This run uses the IHP SG13G2 PDK with a modified .lib file. The gates' delay, capacitance and power values were changed, so the results differ from those of the original IHP SG13G2. The other PDK files (.lef, .gds, wire RC) are unchanged.

[src/rtl/phase_sched_pkg.sv]
// Shared encodings for the traffic phase scheduler: FSM states, phase codes,
// requester indices and small index/phase conversion helpers.
package phase_sched_pkg;

    typedef enum logic [2:0] {
        ST_IDLE      = 3'd0,
        ST_ARB       = 3'd1,
        ST_ISSUE     = 3'd2,
        ST_WAIT_DONE = 3'd3,
        ST_CLEAR     = 3'd4
    } state_e;

    localparam logic [1:0] PH_NORMAL = 2'b00;
    localparam logic [1:0] PH_NS     = 2'b01;
    localparam logic [1:0] PH_EW     = 2'b10;
    localparam logic [1:0] PH_PED    = 2'b11;

    localparam logic [1:0] REQ_NS  = 2'd0;
    localparam logic [1:0] REQ_EW  = 2'd1;
    localparam logic [1:0] REQ_PED = 2'd2;

    function automatic logic [1:0] onehot_to_idx(input logic [2:0] oh);
        logic [1:0] idx;
        case (oh)
            3'b010:  idx = REQ_EW;
            3'b100:  idx = REQ_PED;
            default: idx = REQ_NS;
        endcase
        return idx;
    endfunction

    function automatic logic [1:0] idx_to_phase(input logic [1:0] idx);
        logic [1:0] ph;
        case (idx)
            REQ_EW:  ph = PH_EW;
            REQ_PED: ph = PH_PED;
            default: ph = PH_NS;
        endcase
        return ph;
    endfunction

endpackage

[src/rtl/phase_scheduler_rr_arbiter3.sv]
// Three-way round-robin picker: searches pending starting one past the last
// granted index and returns a one-hot pick. Purely combinational.
module rr_arbiter3
    import phase_sched_pkg::*;
(
    input  logic [2:0] pending,
    input  logic [1:0] last,
    output logic [2:0] pick,
    output logic       valid
);

    logic [1:0] ord0_s;
    logic [1:0] ord1_s;
    logic [1:0] ord2_s;

    // Search order rotated so the most recent winner is examined last.
    always_comb begin
        case (last)
            REQ_NS: begin
                ord0_s = REQ_EW;
                ord1_s = REQ_PED;
                ord2_s = REQ_NS;
            end
            REQ_EW: begin
                ord0_s = REQ_PED;
                ord1_s = REQ_NS;
                ord2_s = REQ_EW;
            end
            default: begin
                ord0_s = REQ_NS;
                ord1_s = REQ_EW;
                ord2_s = REQ_PED;
            end
        endcase
    end

    // First pending requester in rotated order wins.
    always_comb begin
        pick  = 3'b000;
        valid = |pending;
        if (pending[ord0_s]) begin
            pick[ord0_s] = 1'b1;
        end else if (pending[ord1_s]) begin
            pick[ord1_s] = 1'b1;
        end else if (pending[ord2_s]) begin
            pick[ord2_s] = 1'b1;
        end else begin
            pick = 3'b000;
        end
    end

endmodule

[src/rtl/phase_scheduler.sv]
// Traffic phase scheduler: latches requests, arbitrates round-robin and issues
// one phase at a time. Optional all-red clearance via PHASE_SCHED_ALL_RED_EN.
module phase_scheduler
    import phase_sched_pkg::*;
#(
    parameter int unsigned CLEAR_CYCLES = 4,
    parameter logic [1:0]  IDLE_PHASE   = PH_NORMAL
) (
    input  logic       clk,
    input  logic       rst,
    input  logic [2:0] req,
    input  logic       done,
    output logic [1:0] phase,
    output logic       start,
    output logic [2:0] grant,
    output logic [2:0] pending,
    output logic       busy,
    output logic       all_red
);

    if ((CLEAR_CYCLES < 32'd1) || (CLEAR_CYCLES > 32'd15)) begin : g_bad_clear_cycles
        $error("phase_scheduler: CLEAR_CYCLES must be within 1..15");
    end

    state_e     state_q,   state_d;
    logic [2:0] pending_q, pending_d;
    logic [2:0] grant_q,   grant_d;
    logic [1:0] phase_q,   phase_d;
    logic       start_q,   start_d;
    logic       busy_q,    busy_d;
    logic [1:0] last_q,    last_d;

    logic [2:0] arb_pick_s;
    logic       arb_valid_s;
    logic [1:0] pick_idx_s;

`ifdef PHASE_SCHED_ALL_RED_EN
    localparam logic [3:0] CLR_LOAD = 4'(CLEAR_CYCLES - 32'd1);
    logic [3:0] clr_cnt_q, clr_cnt_d;
    logic       all_red_q, all_red_d;
`endif

    rr_arbiter3 u_arb (
        .pending (pending_q),
        .last    (last_q),
        .pick    (arb_pick_s),
        .valid   (arb_valid_s)
    );

    assign pick_idx_s = onehot_to_idx(arb_pick_s);

    // Next-state and next-output computation for the scheduler FSM.
    always_comb begin
        state_d   = state_q;
        pending_d = pending_q | req;
        grant_d   = grant_q;
        phase_d   = phase_q;
        start_d   = 1'b0;
        busy_d    = busy_q;
        last_d    = last_q;
`ifdef PHASE_SCHED_ALL_RED_EN
        clr_cnt_d = clr_cnt_q;
        all_red_d = all_red_q;
`endif
        case (state_q)
            ST_IDLE: begin
                phase_d = IDLE_PHASE;
                if (pending_q != 3'b000) begin
                    state_d = ST_ARB;
                end else begin
                    state_d = ST_IDLE;
                end
            end
            ST_ARB: begin
                if (arb_valid_s) begin
                    state_d   = ST_ISSUE;
                    grant_d   = arb_pick_s;
                    phase_d   = idx_to_phase(pick_idx_s);
                    start_d   = 1'b1;
                    busy_d    = 1'b1;
                    last_d    = pick_idx_s;
                    // The edge entering ISSUE clears the winner even if it re-requests now.
                    pending_d = (pending_q | req) & ~arb_pick_s;
                end else begin
                    state_d = ST_IDLE;
                end
            end
            ST_ISSUE: begin
                state_d = ST_WAIT_DONE;
            end
            ST_WAIT_DONE: begin
                if (done) begin
                    grant_d = 3'b000;
                    phase_d = IDLE_PHASE;
                    busy_d  = 1'b0;
`ifdef PHASE_SCHED_ALL_RED_EN
                    state_d   = ST_CLEAR;
                    all_red_d = 1'b1;
                    clr_cnt_d = CLR_LOAD;
`else
                    state_d = ST_ARB;
`endif
                end else begin
                    state_d = ST_WAIT_DONE;
                end
            end
`ifdef PHASE_SCHED_ALL_RED_EN
            ST_CLEAR: begin
                if (clr_cnt_q == 4'd0) begin
                    state_d   = ST_ARB;
                    all_red_d = 1'b0;
                end else begin
                    clr_cnt_d = clr_cnt_q - 4'd1;
                end
            end
`endif
            default: begin
                state_d = ST_IDLE;
                grant_d = 3'b000;
                phase_d = IDLE_PHASE;
                busy_d  = 1'b0;
            end
        endcase
    end

    // State and registered-output flops; reset abandons any phase in flight.
    always_ff @(posedge clk or negedge rst) begin
        if (!rst) begin
            state_q   <= ST_IDLE;
            pending_q <= 3'b000;
            grant_q   <= 3'b000;
            phase_q   <= IDLE_PHASE;
            start_q   <= 1'b0;
            busy_q    <= 1'b0;
            last_q    <= REQ_PED;
`ifdef PHASE_SCHED_ALL_RED_EN
            clr_cnt_q <= 4'd0;
            all_red_q <= 1'b0;
`endif
        end else begin
            state_q   <= state_d;
            pending_q <= pending_d;
            grant_q   <= grant_d;
            phase_q   <= phase_d;
            start_q   <= start_d;
            busy_q    <= busy_d;
            last_q    <= last_d;
`ifdef PHASE_SCHED_ALL_RED_EN
            clr_cnt_q <= clr_cnt_d;
            all_red_q <= all_red_d;
`endif
        end
    end

    assign phase   = phase_q;
    assign start   = start_q;
    assign grant   = grant_q;
    assign pending = pending_q;
    assign busy    = busy_q;
`ifdef PHASE_SCHED_ALL_RED_EN
    assign all_red = all_red_q;
`else
    assign all_red = 1'b0;
`endif

endmodule
[config.mk]
export PLATFORM = ihp-sg13g2
export DESIGN_NAME = phase_scheduler
export DESIGN_NICKNAME = d
export VERILOG_FILES = /design/src/rtl/phase_sched_pkg.sv /design/src/rtl/phase_scheduler_rr_arbiter3.sv /design/src/rtl/phase_scheduler.sv
export SDC_FILE = /design/constraint.sdc
export NUM_CORES = 1
export LEC_CHECK = 0
export BUFFER_PORTS_ARGS = -buffer_cell sg13g2_buf_2
export CORE_AREA = 18 18 81 84
export CTS_CLUSTER_DIAMETER = 200
export DETAILED_ROUTE_END_ITERATION = 7
export DIE_AREA = 0 0 99 102
export LIB_FILES = /design/modified/sg13g2_stdcell_typ_1p20V_25C.lib
export PLACE_DENSITY_LB_ADDON = 0.2
export SLEW_MARGIN = 20
export SYNTH_ARGS = -nofsm -noshare
export SYNTH_HDL_FRONTEND = slang
export SYNTH_SLANG_ARGS = --single-unit
[constraint.sdc]
create_clock -name clk -period 0.8 [get_ports clk]
set_input_delay 0.08 -clock clk [delete_from_list [all_inputs] [get_ports clk]]
set_output_delay 0.08 -clock clk [all_outputs]
set_load 0.1 [all_outputs]
[ihp-sg13g2_excerpts/config.mk]
# Excerpt of ihp-sg13g2/config.mk
# The design's config.mk overrides what is set with ?=.
export DONT_USE_CELLS += \
sg13g2_lgcp_1 \
sg13g2_sighold \
sg13g2_slgcp_1 \
sg13g2_dfrbp_2
export MIN_ROUTING_LAYER    ?= Metal2
export MAX_ROUTING_LAYER    ?= Metal5
[ihp-sg13g2_excerpts/tech.lef]
# Excerpt of ihp-sg13g2/lef/sg13g2_tech.lef
LAYER Metal2
  TYPE ROUTING ;
  DIRECTION VERTICAL ;
  PITCH 0.48 ;
  WIDTH 0.20 ;
END Metal2
LAYER Metal3
  TYPE ROUTING ;
  DIRECTION HORIZONTAL ;
  PITCH 0.42 ;
  WIDTH 0.20 ;
END Metal3
LAYER Metal4
  TYPE ROUTING ;
  DIRECTION VERTICAL ;
  PITCH 0.48 ;
  WIDTH 0.20 ;
END Metal4
LAYER Metal5
  TYPE ROUTING ;
  DIRECTION HORIZONTAL ;
  PITCH 0.42 ;
  WIDTH 0.20 ;
END Metal5
# Excerpt of ihp-sg13g2/lef/sg13g2_stdcell.lef
SITE CoreSite
  CLASS CORE ;
  SIZE 0.48 BY 3.78 ;
END CoreSite
[ihp-sg13g2_excerpts/setRC.tcl]
# Excerpt of ihp-sg13g2/setRC.tcl
# kohm/um and pF/um, for estimates until the routed wires are extracted.
set_layer_rc -layer Metal2 -resistance 2.53519E-03 -capacitance 1.69121E-04
set_layer_rc -layer Metal3 -resistance 1.54329E-03 -capacitance 1.82832E-04
set_layer_rc -layer Metal4 -resistance 6.31424E-04 -capacitance 1.66454E-04
set_layer_rc -layer Metal5 -resistance 6.84051E-04 -capacitance 8.57431E-05
set_wire_rc -signal -resistance 2.07259E-03 -capacitance 1.73072E-04
set_wire_rc -clock -resistance 2.48603E-03 -capacitance 1.44812E-04
[ihp-sg13g2_excerpts/modified/cells.lib]
/* Modified .lib (not the original IHP SG13G2 values) */
/* An excerpt, not the whole library; the values are the modified ones that the flow read. It holds,
   for a selection of cell families, the type with the most total area after synthesis (run 1). It
   also covers part of the worst setup path after layout (run 1). Some of that path's arcs have
   their delay table, with only the index points near the path's slews and loads. Of an arc's
   conditions, only those that set its delay on the path are kept. The other tables are samples, cut
   to their first index points. Other cells, attributes and tables are omitted. */
/* /design/modified/sg13g2_stdcell_typ_1p20V_25C.lib (modified) */
library (sg13g2_stdcell_typ_1p20V_25C) {
  delay_model : table_lookup;
  capacitive_load_unit (1,pf);
  leakage_power_unit : "1pW";
  time_unit : "1ns";
  voltage_unit : "1V";
  nom_voltage : 1.2;
  power_lut_template (POWER_7x7ds1) {
    variable_1 : input_transition_time;
    variable_2 : total_output_net_capacitance;
  }
  lu_table_template (TIMING_DELAY_7x7ds1) {
    variable_1 : input_net_transition;
    variable_2 : total_output_net_capacitance;
  }
  power_lut_template (passive_POWER_7x1ds1) {
    variable_1 : input_transition_time;
  }
  cell (sg13g2_a21o_1) {
    area : 12.7008;
    cell_leakage_power : 121.888;
    pin (X) {
      direction : "output";
      function : "((A1*A2)+B1)";
      timing () {
        related_pin : "B1";
        timing_sense : positive_unate;
        timing_type : combinational;
        when : "(A1 * !A2)";
        cell_rise (TIMING_DELAY_7x7ds1) {
          index_1 ("0.0186, 0.0966, 0.174");
          index_2 ("0.001, 0.0234");
          values ( \
            "0.0470756, 0.106072", \
            "0.0773843, 0.137769", \
            "0.096298, 0.15876" \
          );
        }
      }
      internal_power () {
        related_pin : "B1";
        rise_power (POWER_7x7ds1) {
          index_1 ("0.0186, 0.0966, 0.174");
          index_2 ("0.001, 0.0234");
          values ( \
            "0.00761509, 0.00812212", \
            "0.00718129, 0.0076116", \
            "0.00718992, 0.00747649" \
          );
        }
      }
    }
    pin (A1) {
      direction : "input";
      capacitance : 0.00192948;
    }
    pin (A2) {
      direction : "input";
      capacitance : 0.00199321;
    }
    pin (B1) {
      direction : "input";
      capacitance : 0.00186846;
    }
  }
  cell (sg13g2_buf_2) {
    area : 9.072;
    cell_leakage_power : 67.1716;
    pin (X) {
      direction : "output";
      function : "A";
      timing () {
        related_pin : "A";
        timing_sense : positive_unate;
        timing_type : combinational;
        cell_rise (TIMING_DELAY_7x7ds1) {
          index_1 ("0.0186, 0.0966");
          index_2 ("0.001, 0.0468, 0.078");
          values ( \
            "0.0381264, 0.0858174, 0.115578", \
            "0.0635857, 0.112012, 0.141739" \
          );
        }
      }
    }
    pin (A) {
      direction : "input";
      capacitance : 0.0017549;
    }
  }
  cell (sg13g2_dfrbpq_1) {
    area : 48.9888;
    cell_leakage_power : 255.258;
    pin (Q) {
      direction : "output";
      function : "IQ";
      timing () {
        related_pin : "CLK";
        timing_sense : non_unate;
        timing_type : rising_edge;
        cell_rise (TIMING_DELAY_7x7ds1) {
          index_1 ("0.0186, 0.0966, 0.174");
          index_2 ("0.001, 0.0234");
          values ( \
            "0.0812822, 0.115209", \
            "0.100819, 0.135045", \
            "0.114167, 0.14833" \
          );
        }
      }
    }
    pin (CLK) {
      direction : "input";
      capacitance : 0.00204956;
      internal_power () {
        rise_power (passive_POWER_7x1ds1) {
          index_1 ("0.0186, 0.0966");
          values ( \
            "0.0086165, 0.00831519" \
          );
        }
      }
    }
    pin (D) {
      direction : "input";
      capacitance : 0.00105052;
    }
    pin (RESET_B) {
      direction : "input";
      capacitance : 0.00376413;
    }
    ff (IQ,IQN) {
      clear : "RESET_B'";
      clocked_on : "CLK";
      next_state : "D";
    }
  }
  cell (sg13g2_inv_1) {
    area : 5.4432;
    cell_leakage_power : 38.432;
    pin (Y) {
      direction : "output";
      function : "!(A)";
    }
    pin (A) {
      direction : "input";
      capacitance : 0.00223661;
    }
  }
  cell (sg13g2_inv_2) {
    area : 7.2576;
    pin (Y) {
      direction : "output";
      function : "!(A)";
      timing () {
        related_pin : "A";
        timing_sense : negative_unate;
        timing_type : combinational;
        cell_fall (TIMING_DELAY_7x7ds1) {
          index_1 ("0.0186, 0.0966, 0.174");
          index_2 ("0.001, 0.0468");
          values ( \
            "0.0167837, 0.0695169", \
            "0.0331916, 0.113732", \
            "0.0416733, 0.146654" \
          );
        }
      }
    }
    pin (A) {
      direction : "input";
      capacitance : 0.00442641;
    }
  }
  cell (sg13g2_mux2_1) {
    area : 18.144;
    cell_leakage_power : 115.779;
    pin (X) {
      direction : "output";
      function : "(!S*A0)+(S*A1)";
      timing () {
        related_pin : "A0";
        timing_sense : positive_unate;
        timing_type : combinational;
        cell_rise (TIMING_DELAY_7x7ds1) {
          index_1 ("0.0186, 0.0966");
          index_2 ("0.001, 0.0234, 0.039");
          values ( \
            "0.0692086, 0.131073, 0.169959", \
            "0.100319, 0.162475, 0.201445" \
          );
        }
      }
    }
    pin (A0) {
      direction : "input";
      capacitance : 0.00225225;
    }
    pin (A1) {
      direction : "input";
      capacitance : 0.00233653;
    }
    pin (S) {
      direction : "input";
      capacitance : 0.00409075;
    }
  }
  cell (sg13g2_nand2_1) {
    area : 7.2576;
    cell_leakage_power : 51.1847;
    pin (Y) {
      direction : "output";
      function : "!(A*B)";
      timing () {
        related_pin : "A";
        timing_sense : negative_unate;
        timing_type : combinational;
        cell_rise (TIMING_DELAY_7x7ds1) {
          index_1 ("0.0186, 0.0966");
          index_2 ("0.001, 0.0234");
          values ( \
            "0.0152211, 0.0581964", \
            "0.0292828, 0.0867737" \
          );
        }
      }
    }
    pin (A) {
      direction : "input";
      capacitance : 0.00202015;
    }
    pin (B) {
      direction : "input";
      capacitance : 0.00208468;
    }
  }
  cell (sg13g2_nor2b_2) {
    area : 12.7008;
    cell_leakage_power : 81.0415;
    pin (Y) {
      direction : "output";
      function : "!(A+!B_N)";
      timing () {
        related_pin : "B_N";
        timing_sense : positive_unate;
        timing_type : combinational;
        cell_rise (TIMING_DELAY_7x7ds1) {
          index_1 ("0.0186, 0.0966");
          index_2 ("0.001, 0.0468");
          values ( \
            "0.0738439, 0.201143", \
            "0.109589, 0.236999" \
          );
        }
      }
    }
    pin (A) {
      direction : "input";
      capacitance : 0.00527463;
    }
    pin (B_N) {
      direction : "input";
      capacitance : 0.00249284;
    }
  }
  cell (sg13g2_o21ai_1) {
    area : 9.072;
    cell_leakage_power : 74.7176;
    pin (Y) {
      direction : "output";
      function : "!((A1+A2)*B1)";
      timing () {
        related_pin : "A1";
        timing_sense : negative_unate;
        timing_type : combinational;
        cell_rise (TIMING_DELAY_7x7ds1) {
          index_1 ("0.0186, 0.0966, 0.174");
          index_2 ("0.001, 0.0234, 0.039");
          values ( \
            "0.0447838, 0.14983, 0.221759", \
            "0.0638834, 0.171541, 0.24366", \
            "0.0763023, 0.190123, 0.262505" \
          );
        }
      }
      internal_power () {
        related_pin : "B1";
        rise_power (POWER_7x7ds1) {
          index_1 ("0.0186, 0.0966");
          index_2 ("0.001, 0.0234");
          values ( \
            "0.00179519, 0.00233957", \
            "0.00163261, 0.00208938" \
          );
        }
      }
    }
    pin (A1) {
      direction : "input";
      capacitance : 0.00242752;
    }
    pin (A2) {
      direction : "input";
      capacitance : 0.00240523;
    }
    pin (B1) {
      direction : "input";
      capacitance : 0.00231093;
    }
  }
  cell (sg13g2_or4_1) {
    area : 14.5152;
    cell_leakage_power : 75.7065;
    pin (X) {
      direction : "output";
      function : "(A+B+C+D)";
      timing () {
        related_pin : "A";
        timing_sense : positive_unate;
        timing_type : combinational;
        cell_rise (TIMING_DELAY_7x7ds1) {
          index_1 ("0.0186, 0.0966, 0.174");
          index_2 ("0.001, 0.0234");
          values ( \
            "0.0385035, 0.0781989", \
            "0.0630591, 0.102667", \
            "0.0800274, 0.12034" \
          );
        }
      }
    }
    pin (A) {
      direction : "input";
      capacitance : 0.00227731;
    }
    pin (B) {
      direction : "input";
      capacitance : 0.00219749;
    }
    pin (C) {
      direction : "input";
      capacitance : 0.00216866;
    }
    pin (D) {
      direction : "input";
      capacitance : 0.00209642;
    }
  }
  cell (sg13g2_tielo) {
    area : 7.2576;
    cell_leakage_power : 38.1797;
    pin (L_LO) {
      direction : "output";
      function : "0";
    }
  }
}
Results with the modified .lib:
* Word level (Yosys, flattened, before mapping)
Cells that the tools add are included.
** Operators by class
- Add/sub/neg operators :: 0
- Shift operators :: 0
- Bitwise gates (word level) :: 5
- Divide/modulo/power cells :: 0
- Multipliers :: 0
- Equality and inequality tests :: 10
- Magnitude comparators :: 6
- Muxes and demuxes :: 37
- Reduce and logical (&&, ||, !) cells :: 11
** Operators with widths (number)
- $mux 3 :: 7
- $pmux 2 s2 :: 5
- $pmux 3 s4 :: 1
- $mux 1 :: 11
- $eq 3x2->1 const B :: 3
- $lt 2x3->1 const B :: 3
- $pmux 3 s3 :: 1
- $mux 2 :: 4
- $bmux 1 s2 :: 3
- $demux 1 s2 :: 3
- $ge 2x1->1 const B :: 3
- $pmux 2 s3 :: 1
- $reduce_and 3->1 :: 2
- $eq 2x1->1 const B :: 2
- $ne 2x2->1 const B :: 2
- $and 3x3->3 :: 1
- $eq 3x1->1 const B :: 1
- $eq 3x3->1 const B :: 1
- $logic_and 1x1->1 :: 3
- $logic_not 3->1 :: 1
- $not 3->3 :: 1
- $or 3x3->3 :: 1
- $pmux 1 s3 :: 1
- $reduce_bool 3->1 :: 1
- 6 further kinds :: 7
** Storage, ports and cells
- Bits in writable memories :: 0
- Register bits :: 15
- Input port bits :: 6
- Bits in latches :: 0
- Memories kept :: 0
- Output and inout port bits :: 11
- ROM bits :: 0
- Word-level logic and storage cells :: 76

* Depth between registers and ports, before layout
Gate-level depths: netlist (run 1).
- Depth in word-level cells :: 15
- Gate-level depth with buffers :: 5
- Gate-level depth less buffers :: 4

* Hierarchy
A second synthesis (run 1) with hierarchy kept.
** Unflattened totals
- Cells, all modules :: 78
- Area total of the unflattened synthesis :: 1339.0 sq um
** Modules (own cells, without submodules)
- phase_scheduler :: times used 1, sequential area each 685.8 sq um, cells an instance 66, area each 1228.3 sq um
- rr_arbiter3 :: times used 1, sequential area each 0.0 sq um, cells an instance 12, area each 110.7 sq um

* Worst setup path before layout (run 1)
OpenSTA, ideal clock, no wires.
- Kind :: register -> register
- Start point :: register pending_q[0] (netlist: pending[0])
- End point :: register grant_q[2] (netlist: grant[2])
- Arrival :: 0.577 ns
- Stages on the path, launching flop included :: 6
- Period minus slack after synthesis :: 0.639 ns
- Required time :: 0.739 ns
- Slack :: 0.161 ns
- Library setup time :: 0.061 ns
- Path buffers :: 1
- Cell sequence :: dfrbpq_1 > buf_2 > inv_1 > a21oi_1 > nor4_2 > a21o_1
** On the way
- Cells in the longest elaborated chain, start to end :: 7
- Elaborated cells on any way between the ends :: 14
- Those cells by class :: eq/ne: 1; mux: 11; reduce/logical: 2
** RTL lines
- from (decl) :: RTL line phase_scheduler.sv:26 : logic [2:0] pending_q, pending_d;
- from (signal assigned) :: RTL line phase_scheduler.sv:142 : pending_q <= pending_d;
- $bmux 1 s2 :: RTL line phase_scheduler_rr_arbiter3.sv:45 : end else if (pending[ord2_s]) begin
- $mux 1 (implied by the code) :: RTL line phase_scheduler_rr_arbiter3.sv:45
- $mux 3 :: RTL line phase_scheduler_rr_arbiter3.sv:45
- $mux 3 :: RTL line phase_scheduler_rr_arbiter3.sv:43 : end else if (pending[ord1_s]) begin
- $mux 3 :: RTL line phase_scheduler_rr_arbiter3.sv:41 : if (pending[ord0_s]) begin
- $mux 3 :: RTL line phase_scheduler.sv:75 : if (arb_valid_s) begin
- $pmux 3 s3 :: RTL line phase_scheduler.sv:65 : case (state_q)
- to (signal assigned) :: RTL line phase_scheduler.sv:143 : grant_q <= grant_d;
- to (decl) :: RTL line phase_scheduler.sv:27 : logic [2:0] grant_q, grant_d;
Parallel ways exist; a longest one is shown, timed or not. The select of a mux whose other input is x is not followed.
A chain may end at the register's enable or synchronous reset.

* Worst setup path in the final report (run 1)
- Start point :: register state_q[0]
- End point :: register grant_q[2] (netlist: grant[2])
** On the way
- Cells in the longest elaborated chain, start to end :: 4
- Elaborated cells on any way between the ends :: 10
- Those cells by class :: eq/ne: 5; mux: 1; bitwise: 1; reduce/logical: 3
** RTL lines
- from (decl) :: RTL line phase_scheduler.sv:25 : state_e state_q, state_d;
- from (signal assigned) :: RTL line phase_scheduler.sv:141 : state_q <= state_d;
- $eq 3x2->1 / $logic_not 3->1 (equally long branches) :: RTL line phase_scheduler.sv:65
- $reduce_or 2->1 (no source line)
- $not 1->1 (no source line)
- $reduce_and 3->1 (no source line)
Parallel ways exist; a longest one is shown, timed or not.

* Use of the excerpt's cells after synthesis (run 1)
** Instances and area
- dfrbpq_1 :: number 14, area 685.8 sq um
- o21ai_1 :: number 7, area 63.5 sq um
- a21o_1 :: number 4, area 50.8 sq um
- inv_1 :: number 7, area 38.1 sq um
- nand2_1 :: number 5, area 36.3 sq um
- nor2b_2 :: number 2, area 25.4 sq um
- mux2_1 :: number 1, area 18.1 sq um
- or4_1 :: number 1, area 14.5 sq um
- buf_2 :: number 1, area 9.1 sq um
- inv_2 :: number 1, area 7.3 sq um
- tielo :: number 1, area 7.3 sq um
- types not in the excerpt (11) :: number 20, area 199.5 sq um
- total :: number 64, area 1155.7 sq um

* Slew, load and delay along the final worst setup path (run 1)
Extracted parasitics: loads include the wires, and delays are computed at the effective capacitance, not at the whole load.
** Start of the path
- Kind :: register -> register
- Launch clock arrival :: 0.1043 ns
** Arcs
- dfrbpq_1 :: pins CLK to Q, transitions rise to rise, input wire delay 0.0000 ns, slew at the input 0.0434 ns, fanout 4, load 0.0123 pF, cell delay 0.1047 ns
- nor2b_2 :: pins B_N to Y, transitions rise to rise, input wire delay 0.0000 ns, slew at the input 0.0306 ns, fanout 6, load 0.0250 pF, cell delay 0.1460 ns
- inv_2 :: pins A to Y, transitions rise to fall, input wire delay 0.0002 ns, slew at the input 0.1116 ns, fanout 2, load 0.0097 pF, cell delay 0.0510 ns
- nor4_2 :: pins B to Y, transitions fall to rise, input wire delay 0.0001 ns, slew at the input 0.0342 ns, fanout 3, load 0.0111 pF, cell delay 0.1617 ns
- a21o_1 :: pins B1 to X, transitions rise to rise, input wire delay 0.0001 ns, slew at the input 0.1418 ns, fanout 1, load 0.0030 pF, cell delay 0.0941 ns
** End of the path
- Arrival :: 0.6621 ns
- Required time :: 0.8462 ns
- Slack :: 0.1841 ns

Results with the modified .lib:
==> results.sh, run 1 <==
export IMPL_status="complete, no violations"
export IMPL_p_per_area_nw_per_um2=2080
export IMPL_numCtsBuffers=3
export IMPL_power_share_clock_pct=6.2
export IMPL_tns_ps=0
export IMPL_p_seq_share_pct=44.8
export IMPL_synth_cell_type_count=22
export IMPL_vias=468
export IMPL_r2r_end="grant[2]$_DFFE_PN0P_"
export IMPL_fp_dieH_um=102
export IMPL_hp_class="in -> async"
export IMPL_relSlewSlack_pct=94.1
export IMPL_min_period_over_period_pct=77.0
export IMPL_r2r_cells=4
export IMPL_max_stage_delay_ps=160
export IMPL_crit_type="reg -> reg"
export IMPL_finalHoldViolCount=0
export IMPL_avgRoutedWirePerCell_um=24.2
export IMPL_fin_skew_ps=0.139
export IMPL_clock_latency_ps=100
export IMPL_clk_pin_slew_ps=40
export IMPL_wirelength_mm=1.96
export IMPL_clockRootBuffer="buf_2"
export IMPL_synth_seq_area_share_pct=59.3
export IMPL_fp_row_count=17
export IMPL_cp_slowest_cell="nor4_2"
export IMPL_area_growth_pct=13.3
export IMPL_grt_usage_pct=3.06
export IMPL_dieArea_sq_um=10100
export IMPL_gp_congestion=0.473
export IMPL_cts_hold_repair_buffers=0
export IMPL_die_w_um=99
export IMPL_start_util_pct=28.8
export IMPL_metal3_length_um=947
export IMPL_tritoncts="built"
export IMPL_postRouteAntennaNets=0
export IMPL_fin_crit_ps=616
export IMPL_synth_fp_nets=70
export IMPL_vias_per_cell=5.78
export IMPL_num_nets_final=89
export IMPL_syn_area_sq_um=1160
export IMPL_clockBufferDepth=2
export IMPL_post_cts_repair_setup_buffers=0
export IMPL_cts_max_level=1
export IMPL_wl_metal2_um=994
export IMPL_reg2reg_from="state_q[0]$_DFF_PN0_"
export IMPL_grt_pass1_wl_mm=3.33
export IMPL_slew_violations=0
export IMPL_io_buffers=15
export IMPL_worstPathRequired_ps=850
export IMPL_end_kind="register"
export IMPL_syn_instance_count=64
export IMPL_rsz0062_at_grt="no"
export IMPL_tapCellCount=0
export IMPL_peakVddDrop_uv=18100
export IMPL_clock_sinks=14
export IMPL_p_comb_share_pct=49.0
export IMPL_first_pass_iters=4
export IMPL_drt_iter0_markers=40
export IMPL_drv_fanout=0
export IMPL_yosys_warnings=1
export IMPL_synth_avg_cell_area_sq_um=18.1
export IMPL_final_setup_viol_count=0
export IMPL_ys_flop_type="dfrbpq_1"
export IMPL_postCtsResizedCells=0
export IMPL_grt_pass1_vias=545
export IMPL_start_kind="register"
export IMPL_overflow=0
export IMPL_power_w=0.00273
export IMPL_p_int_w=0.00148
export IMPL_wl_metal4_um=21
export IMPL_switching_share_pct=45.8
export IMPL_core_area_sq_um=4010
export IMPL_io_pins=17
export IMPL_max_cap_violations=0
export IMPL_dp_hpwl_mm=1.55
export IMPL_tightest_slew_ps=147
export IMPL_worstPathArrival_ps=660
export IMPL_cp_max_fo=6
export IMPL_crit_chain="nor2b_2 -> inv_2 -> nor4_2 -> a21o_1"
export IMPL_drc=0
export IMPL_r2r_setup_slack_ps=180
export IMPL_timing_fmax_ghz=1.62
export IMPL_drive_gt1_share_pct=28.4
export IMPL_power_leakage_nw=112
export IMPL_antenna_found_initial=0
export IMPL_diodes=0
export IMPL_switchingPower_w=0.00125
export IMPL_synth_seq_cells=14
export IMPL_grt_max_degree=9
[critical path, delay by kind of cell, from the launching register on]
family / cells / cell delay [ps]
compound gates: 1 / 90
buf+inv: 1 / 50
flops: 1 / 100
simple gates: 2 / 310
[power groups by stage]
stage                     combinational (W)  sequential [W]  clock, W
after floorplan                    0.000433         0.00188         0
after global placement              0.00135         0.00123         0
after detailed placement            0.00135         0.00124         0
after CTS                           0.00135         0.00122  0.000185
after global routing                0.00143         0.00126  0.000210
final                               0.00134         0.00122  0.000170
[Yosys cell counts, types with 2 or more instances]
cell / number / share of area [%]
nand2_1: 5 / 3.1
nor2_1: 2 / 1.3
inv_1: 7 / 3.3
a21oi_1: 5 / 3.9
dfrbpq_1: 14 / 59
o21ai_1: 7 / 5.5
a21o_1: 4 / 4.4
nor2b_1: 2 / 1.6
nand2b_1: 4 / 3.1
nor2b_2: 2 / 2.2
[flip-flops by register name, indices dropped and copies added (netlist names)]
signal and flops:
busy 1, grant 3, last_q 2, pending 3, phase 2, start 1, state_q 2
[worst max-delay path by stage]
stage,start,to,cells after the start
4_1_cts,state_q[0]$_DFF_PN0_,grant[2]$_DFFE_PN0P_,4
5_1_grt,state_q[0]$_DFF_PN0_,grant[2]$_DFFE_PN0P_,4
2_1_floorplan,pending[0]$_DFF_PN0_,grant[2]$_DFFE_PN0P_,5
3_5_place_dp,state_q[0]$_DFF_PN0_,grant[2]$_DFFE_PN0P_,4
3_3_place_gp,state_q[0]$_DFF_PN0_,grant[2]$_DFFE_PN0P_,4
6_report,state_q[0]$_DFF_PN0_,grant[2]$_DFFE_PN0P_,4
[area by class of cell]
cell class	instances	area, sq um
Fill cell	273	2700
Tie cell	1	7.26
Sequential cell	14	686
Multi-Input combinational cell	39	401
Inverter	8	45.4
Timing Repair Buffer	16	143
Clock buffer	3	27.2
[layout by cell type (no fill, tap or decap), drive strengths merged]
| cell type | count |
|---|---|
| a21o | 4 |
| a21oi | 5 |
| a22oi | 1 |
| buf | 19 |
| dfrbpq | 14 |
| inv | 8 |
| mux2 | 1 |
| nand2 | 5 |
| nand2b | 4 |
| nand3 | 1 |
| nor2 | 2 |
| nor2b | 4 |
| nor3 | 2 |
| nor4 | 2 |
| o21ai | 7 |
| or4 | 1 |
| tielo | 1 |
[per-layer routing]
metal | GRT usage, % | up-vias | part of all wire (%)
Metal3 | 5.17 | 4 | 48
Metal1 | - | 257 | -
Metal4 | 0 | 0 | 1.1
Metal5 | 0 | - | 0
Metal2 | 7.24 | 207 | 51
[logic make-up (layout without fill, tap and decap cells)]
| kind of cell | count (synthesis) | after routing | synth area share [%] |
|---|---|---|---|
| other | 1 | 1 | 0.628 |
| multiplexers | 1 | 1 | 1.57 |
| flip-flops | 14 | 14 | 59.3 |
| AO/OA/AOI/OAI | 17 | 17 | 14.8 |
| buffers and inverters | 10 | 27 | 5.34 |
| AND/OR/NAND/NOR | 21 | 21 | 18.4 |
[stage by stage]
step,area [sq um],cells,hold slack [ps],worst slack (ps),util [%]
floorplan,1160,64,130,161,-
global placement,1280,78,142,232,32.0
detailed placement,1280,78,144,195,32.0
CTS,1310,81,91.0,186,32.7
global route,1310,81,91.2,146,32.7
finish,1310,81,95.9,184,32.7
No activity file was read; power rests on OpenSTA's default activity.
==> run 2, diff against run 1 <==
Settings changed: ABC_AREA set to 1.
Results with the modified .lib:
==> results.sh, run 2 <==
export IMPL_status="complete, no violations"
export IMPL_min_period_over_period_pct=62.3
export IMPL_vias=487
export IMPL_timing_fmax_ghz=2.00
export IMPL_num_nets_final=100
export IMPL_dieArea_sq_um=10100
export IMPL_worstPathArrival_ps=550
export IMPL_cts_hold_repair_buffers=0
export IMPL_cp_slowest_cell="dfrbpq_1"
export IMPL_fin_crit_ps=499
export IMPL_r2r_cells=6
export IMPL_drc=0
export IMPL_postRouteAntennaNets=0
export IMPL_hp_class="in -> reg"
export IMPL_core_area_sq_um=4010
export IMPL_synth_top_area_share_pct=57.9
export IMPL_max_stage_delay_ps=120
export IMPL_yosys_warnings=1
export IMPL_grt_max_degree=9
export IMPL_start_kind="register"
export IMPL_n_fill_cell=275
export IMPL_area_growth_pct=13.8
export IMPL_r2r_setup_slack_ps=300
export IMPL_overflow=0
export IMPL_clockRootBuffer="buf_2"
export IMPL_path_buf_inv=1
export IMPL_critical_path_top_delay_family="simple AND/OR/NAND/NOR gates"
export IMPL_grt_pass1_wl_mm=3.24
export IMPL_clockBufferDepth=2
export IMPL_die_w_um=99
export IMPL_final_cell_mix="18 x nand2_1, 18 x buf_2, 14 x dfrbpq_1, 9 x nand3_1"
export IMPL_holdPathEnd="pending[2]$_DFF_PN0_"
export IMPL_synth_fp_nets=80
export IMPL_synth_top_cell_by_area="dfrbpq_1"
export IMPL_finalHoldViolCount=0
export IMPL_synth_seq_area_share_pct=57.9
export IMPL_holdPathStages=3
export IMPL_fp_dieH_um=102
export IMPL_fin_skew_ps=2.83
export IMPL_relSlewSlack_pct=94.2
export IMPL_tns_ps=0
export IMPL_syn_area_sq_um=1180
export IMPL_gp_congestion=0.477
export IMPL_postCtsResizedCells=0
export IMPL_cts_max_level=1
export IMPL_fp_row_count=17
export IMPL_drive_gt1_share_pct=33.7
export IMPL_syn_instance_count=74
export IMPL_vias_per_cell=5.29
export IMPL_clock_sinks=14
export IMPL_ys_flop_type="dfrbpq_1"
export IMPL_io_buffers=15
export IMPL_drv_fanout=0
export IMPL_synth_avg_cell_area_sq_um=16.0
export IMPL_wirelength_mm=2.01
export IMPL_worstPathRequired_ps=850
export IMPL_preCtsSetupSlack_ps=292
export IMPL_avgRoutedWirePerCell_um=21.8
export IMPL_peakVddDrop_uv=6110
export IMPL_tritoncts="built"
export IMPL_io_pins=17
export IMPL_post_cts_repair_setup_buffers=0
export IMPL_synth_commonest_cells="18 x nand2_1, 14 x dfrbpq_1, 9 x nand3_1"
export IMPL_p_per_area_nw_per_um2=2000
export IMPL_yosysMostFrequentCell="nand2_1"
export IMPL_worst_slack_ps=301
export IMPL_tightest_slew_ps=147
export IMPL_first_pass_iters=4
export IMPL_antenna_found_initial=0
export IMPL_power_leakage_nw=110
export IMPL_diodes=0
export IMPL_dp_hpwl_mm=1.65
export IMPL_drt_iter0_markers=39
export IMPL_numCtsBuffers=3
export IMPL_reg2reg_from="pending[2]$_DFF_PN0_"
export IMPL_synth_seq_cells=14
export IMPL_r2r_end="busy$_DFFE_PN0P_"
export IMPL_clock_latency_ps=110
export IMPL_final_setup_viol_count=0
export IMPL_grt_pass1_vias=513
export IMPL_tapCellCount=0
export IMPL_synth_cell_type_count=13
export IMPL_hp_start="req[2]"
export IMPL_clk_pin_slew_ps=40
export IMPL_crit_chain="inv_4 -> nand3_1 -> o21ai_1 -> nand2b_1 -> nand2_1 -> nand2_2"
export IMPL_hold_worst_slack_ps=89.9
export IMPL_end_kind="register"
export IMPL_start_util_pct=29.5
export IMPL_synth_area_leaders="dfrbpq_1 58%, nand2_1 11%, nand3_1 6.9%"
export IMPL_path_depth=6
export IMPL_rsz0062_at_grt="no"
export IMPL_cp_max_fo=6
export IMPL_max_cap_violations=0
export IMPL_crit_type="reg -> reg"
export IMPL_slew_violations=0
export IMPL_grt_usage_pct=3.10
## run 2: cell types whose count changed in the layout (fill, tap and decap cells not counted), moves of 4 or more
| cell | change |
|---|---|
| a21oi_1 | -5 |
| nand3_1 | +8 |
| a21o_1 | -4 |
| inv_4 | +4 |
| nand2_1 | +13 |
| nand2_2 | +6 |
## run 2: cells by family (layout without fill, tap and decap cells)
logic type      after synthesis  after routing  share of synthesized area (%)
simple gates                 37             37                           26.8
buf+inv                      15             33                           9.34
flops                        14             14                           57.9
compound gates                7              7                           5.36
other cells                   1              1                          0.613
## run 2: layout make-up
type	count	area, sq um	area share [%]
Tie cell	1	7.26	0.538
Inverter	14	103	7.67
Clock buffer	3	27.2	2.02
Multi-Input combinational cell	44	381	28.3
Sequential cell	14	686	50.9
Timing Repair Buffer	16	143	10.6
## run 2: worst max path at each step
stage	end	slack (ps)	start
after global placement	grant[2]$_DFFE_PN0P_	280	pending[2]$_DFF_PN0_
after floorplan	pending[1]$_DFF_PN0_	220	pending[1]$_DFF_PN0_
after CTS	grant[0]$_DFFE_PN0P_	280	pending[2]$_DFF_PN0_
after detailed placement	grant[0]$_DFFE_PN0P_	290	pending[2]$_DFF_PN0_
final	busy$_DFFE_PN0P_	300	pending[2]$_DFF_PN0_
after global routing	grant[0]$_DFFE_PN0P_	220	pending[2]$_DFF_PN0_
## run 2: per-layer routing
layer | wire [um] | GRT usage, % | up-vias | share of wire, %
Metal1 | - | - | 274 | -
Metal2 | 1050 | 7.15 | 211 | 52
Metal3 | 941 | 5.39 | 2 | 47
Metal4 | 12 | 0 | 0 | 0.60
Metal5 | 0 | 0 | - | 0
## run 2: power by group
| part | switching (W) | total [W] | internal (W) |
|---|---|---|---|
| sequential | 0.000129 | 0.00119 | 0.00106 |
| combinational | 0.00102 | 0.00134 | 0.000319 |
| clock | 0.000114 | 0.000173 | 0.0000595 |
| total | 0.00126 | 0.00270 | 0.00144 |
## run 2: worst min-delay path, cell delays in order
cell and delay [ps]:
buf_2 40, o21ai_1 30, inv_1 20
## run 2: metrics by stage
step	std cells	cell area, sq um	utilization [%]	total power, W
CTS	92	1350	33.6	0.00273
global route	92	1350	33.6	0.00290
floorplan	74	1180	-	0.00227
global placement	89	1320	32.9	0.00256
detailed placement	89	1320	32.9	0.00256
finish	92	1350	33.6	0.00270
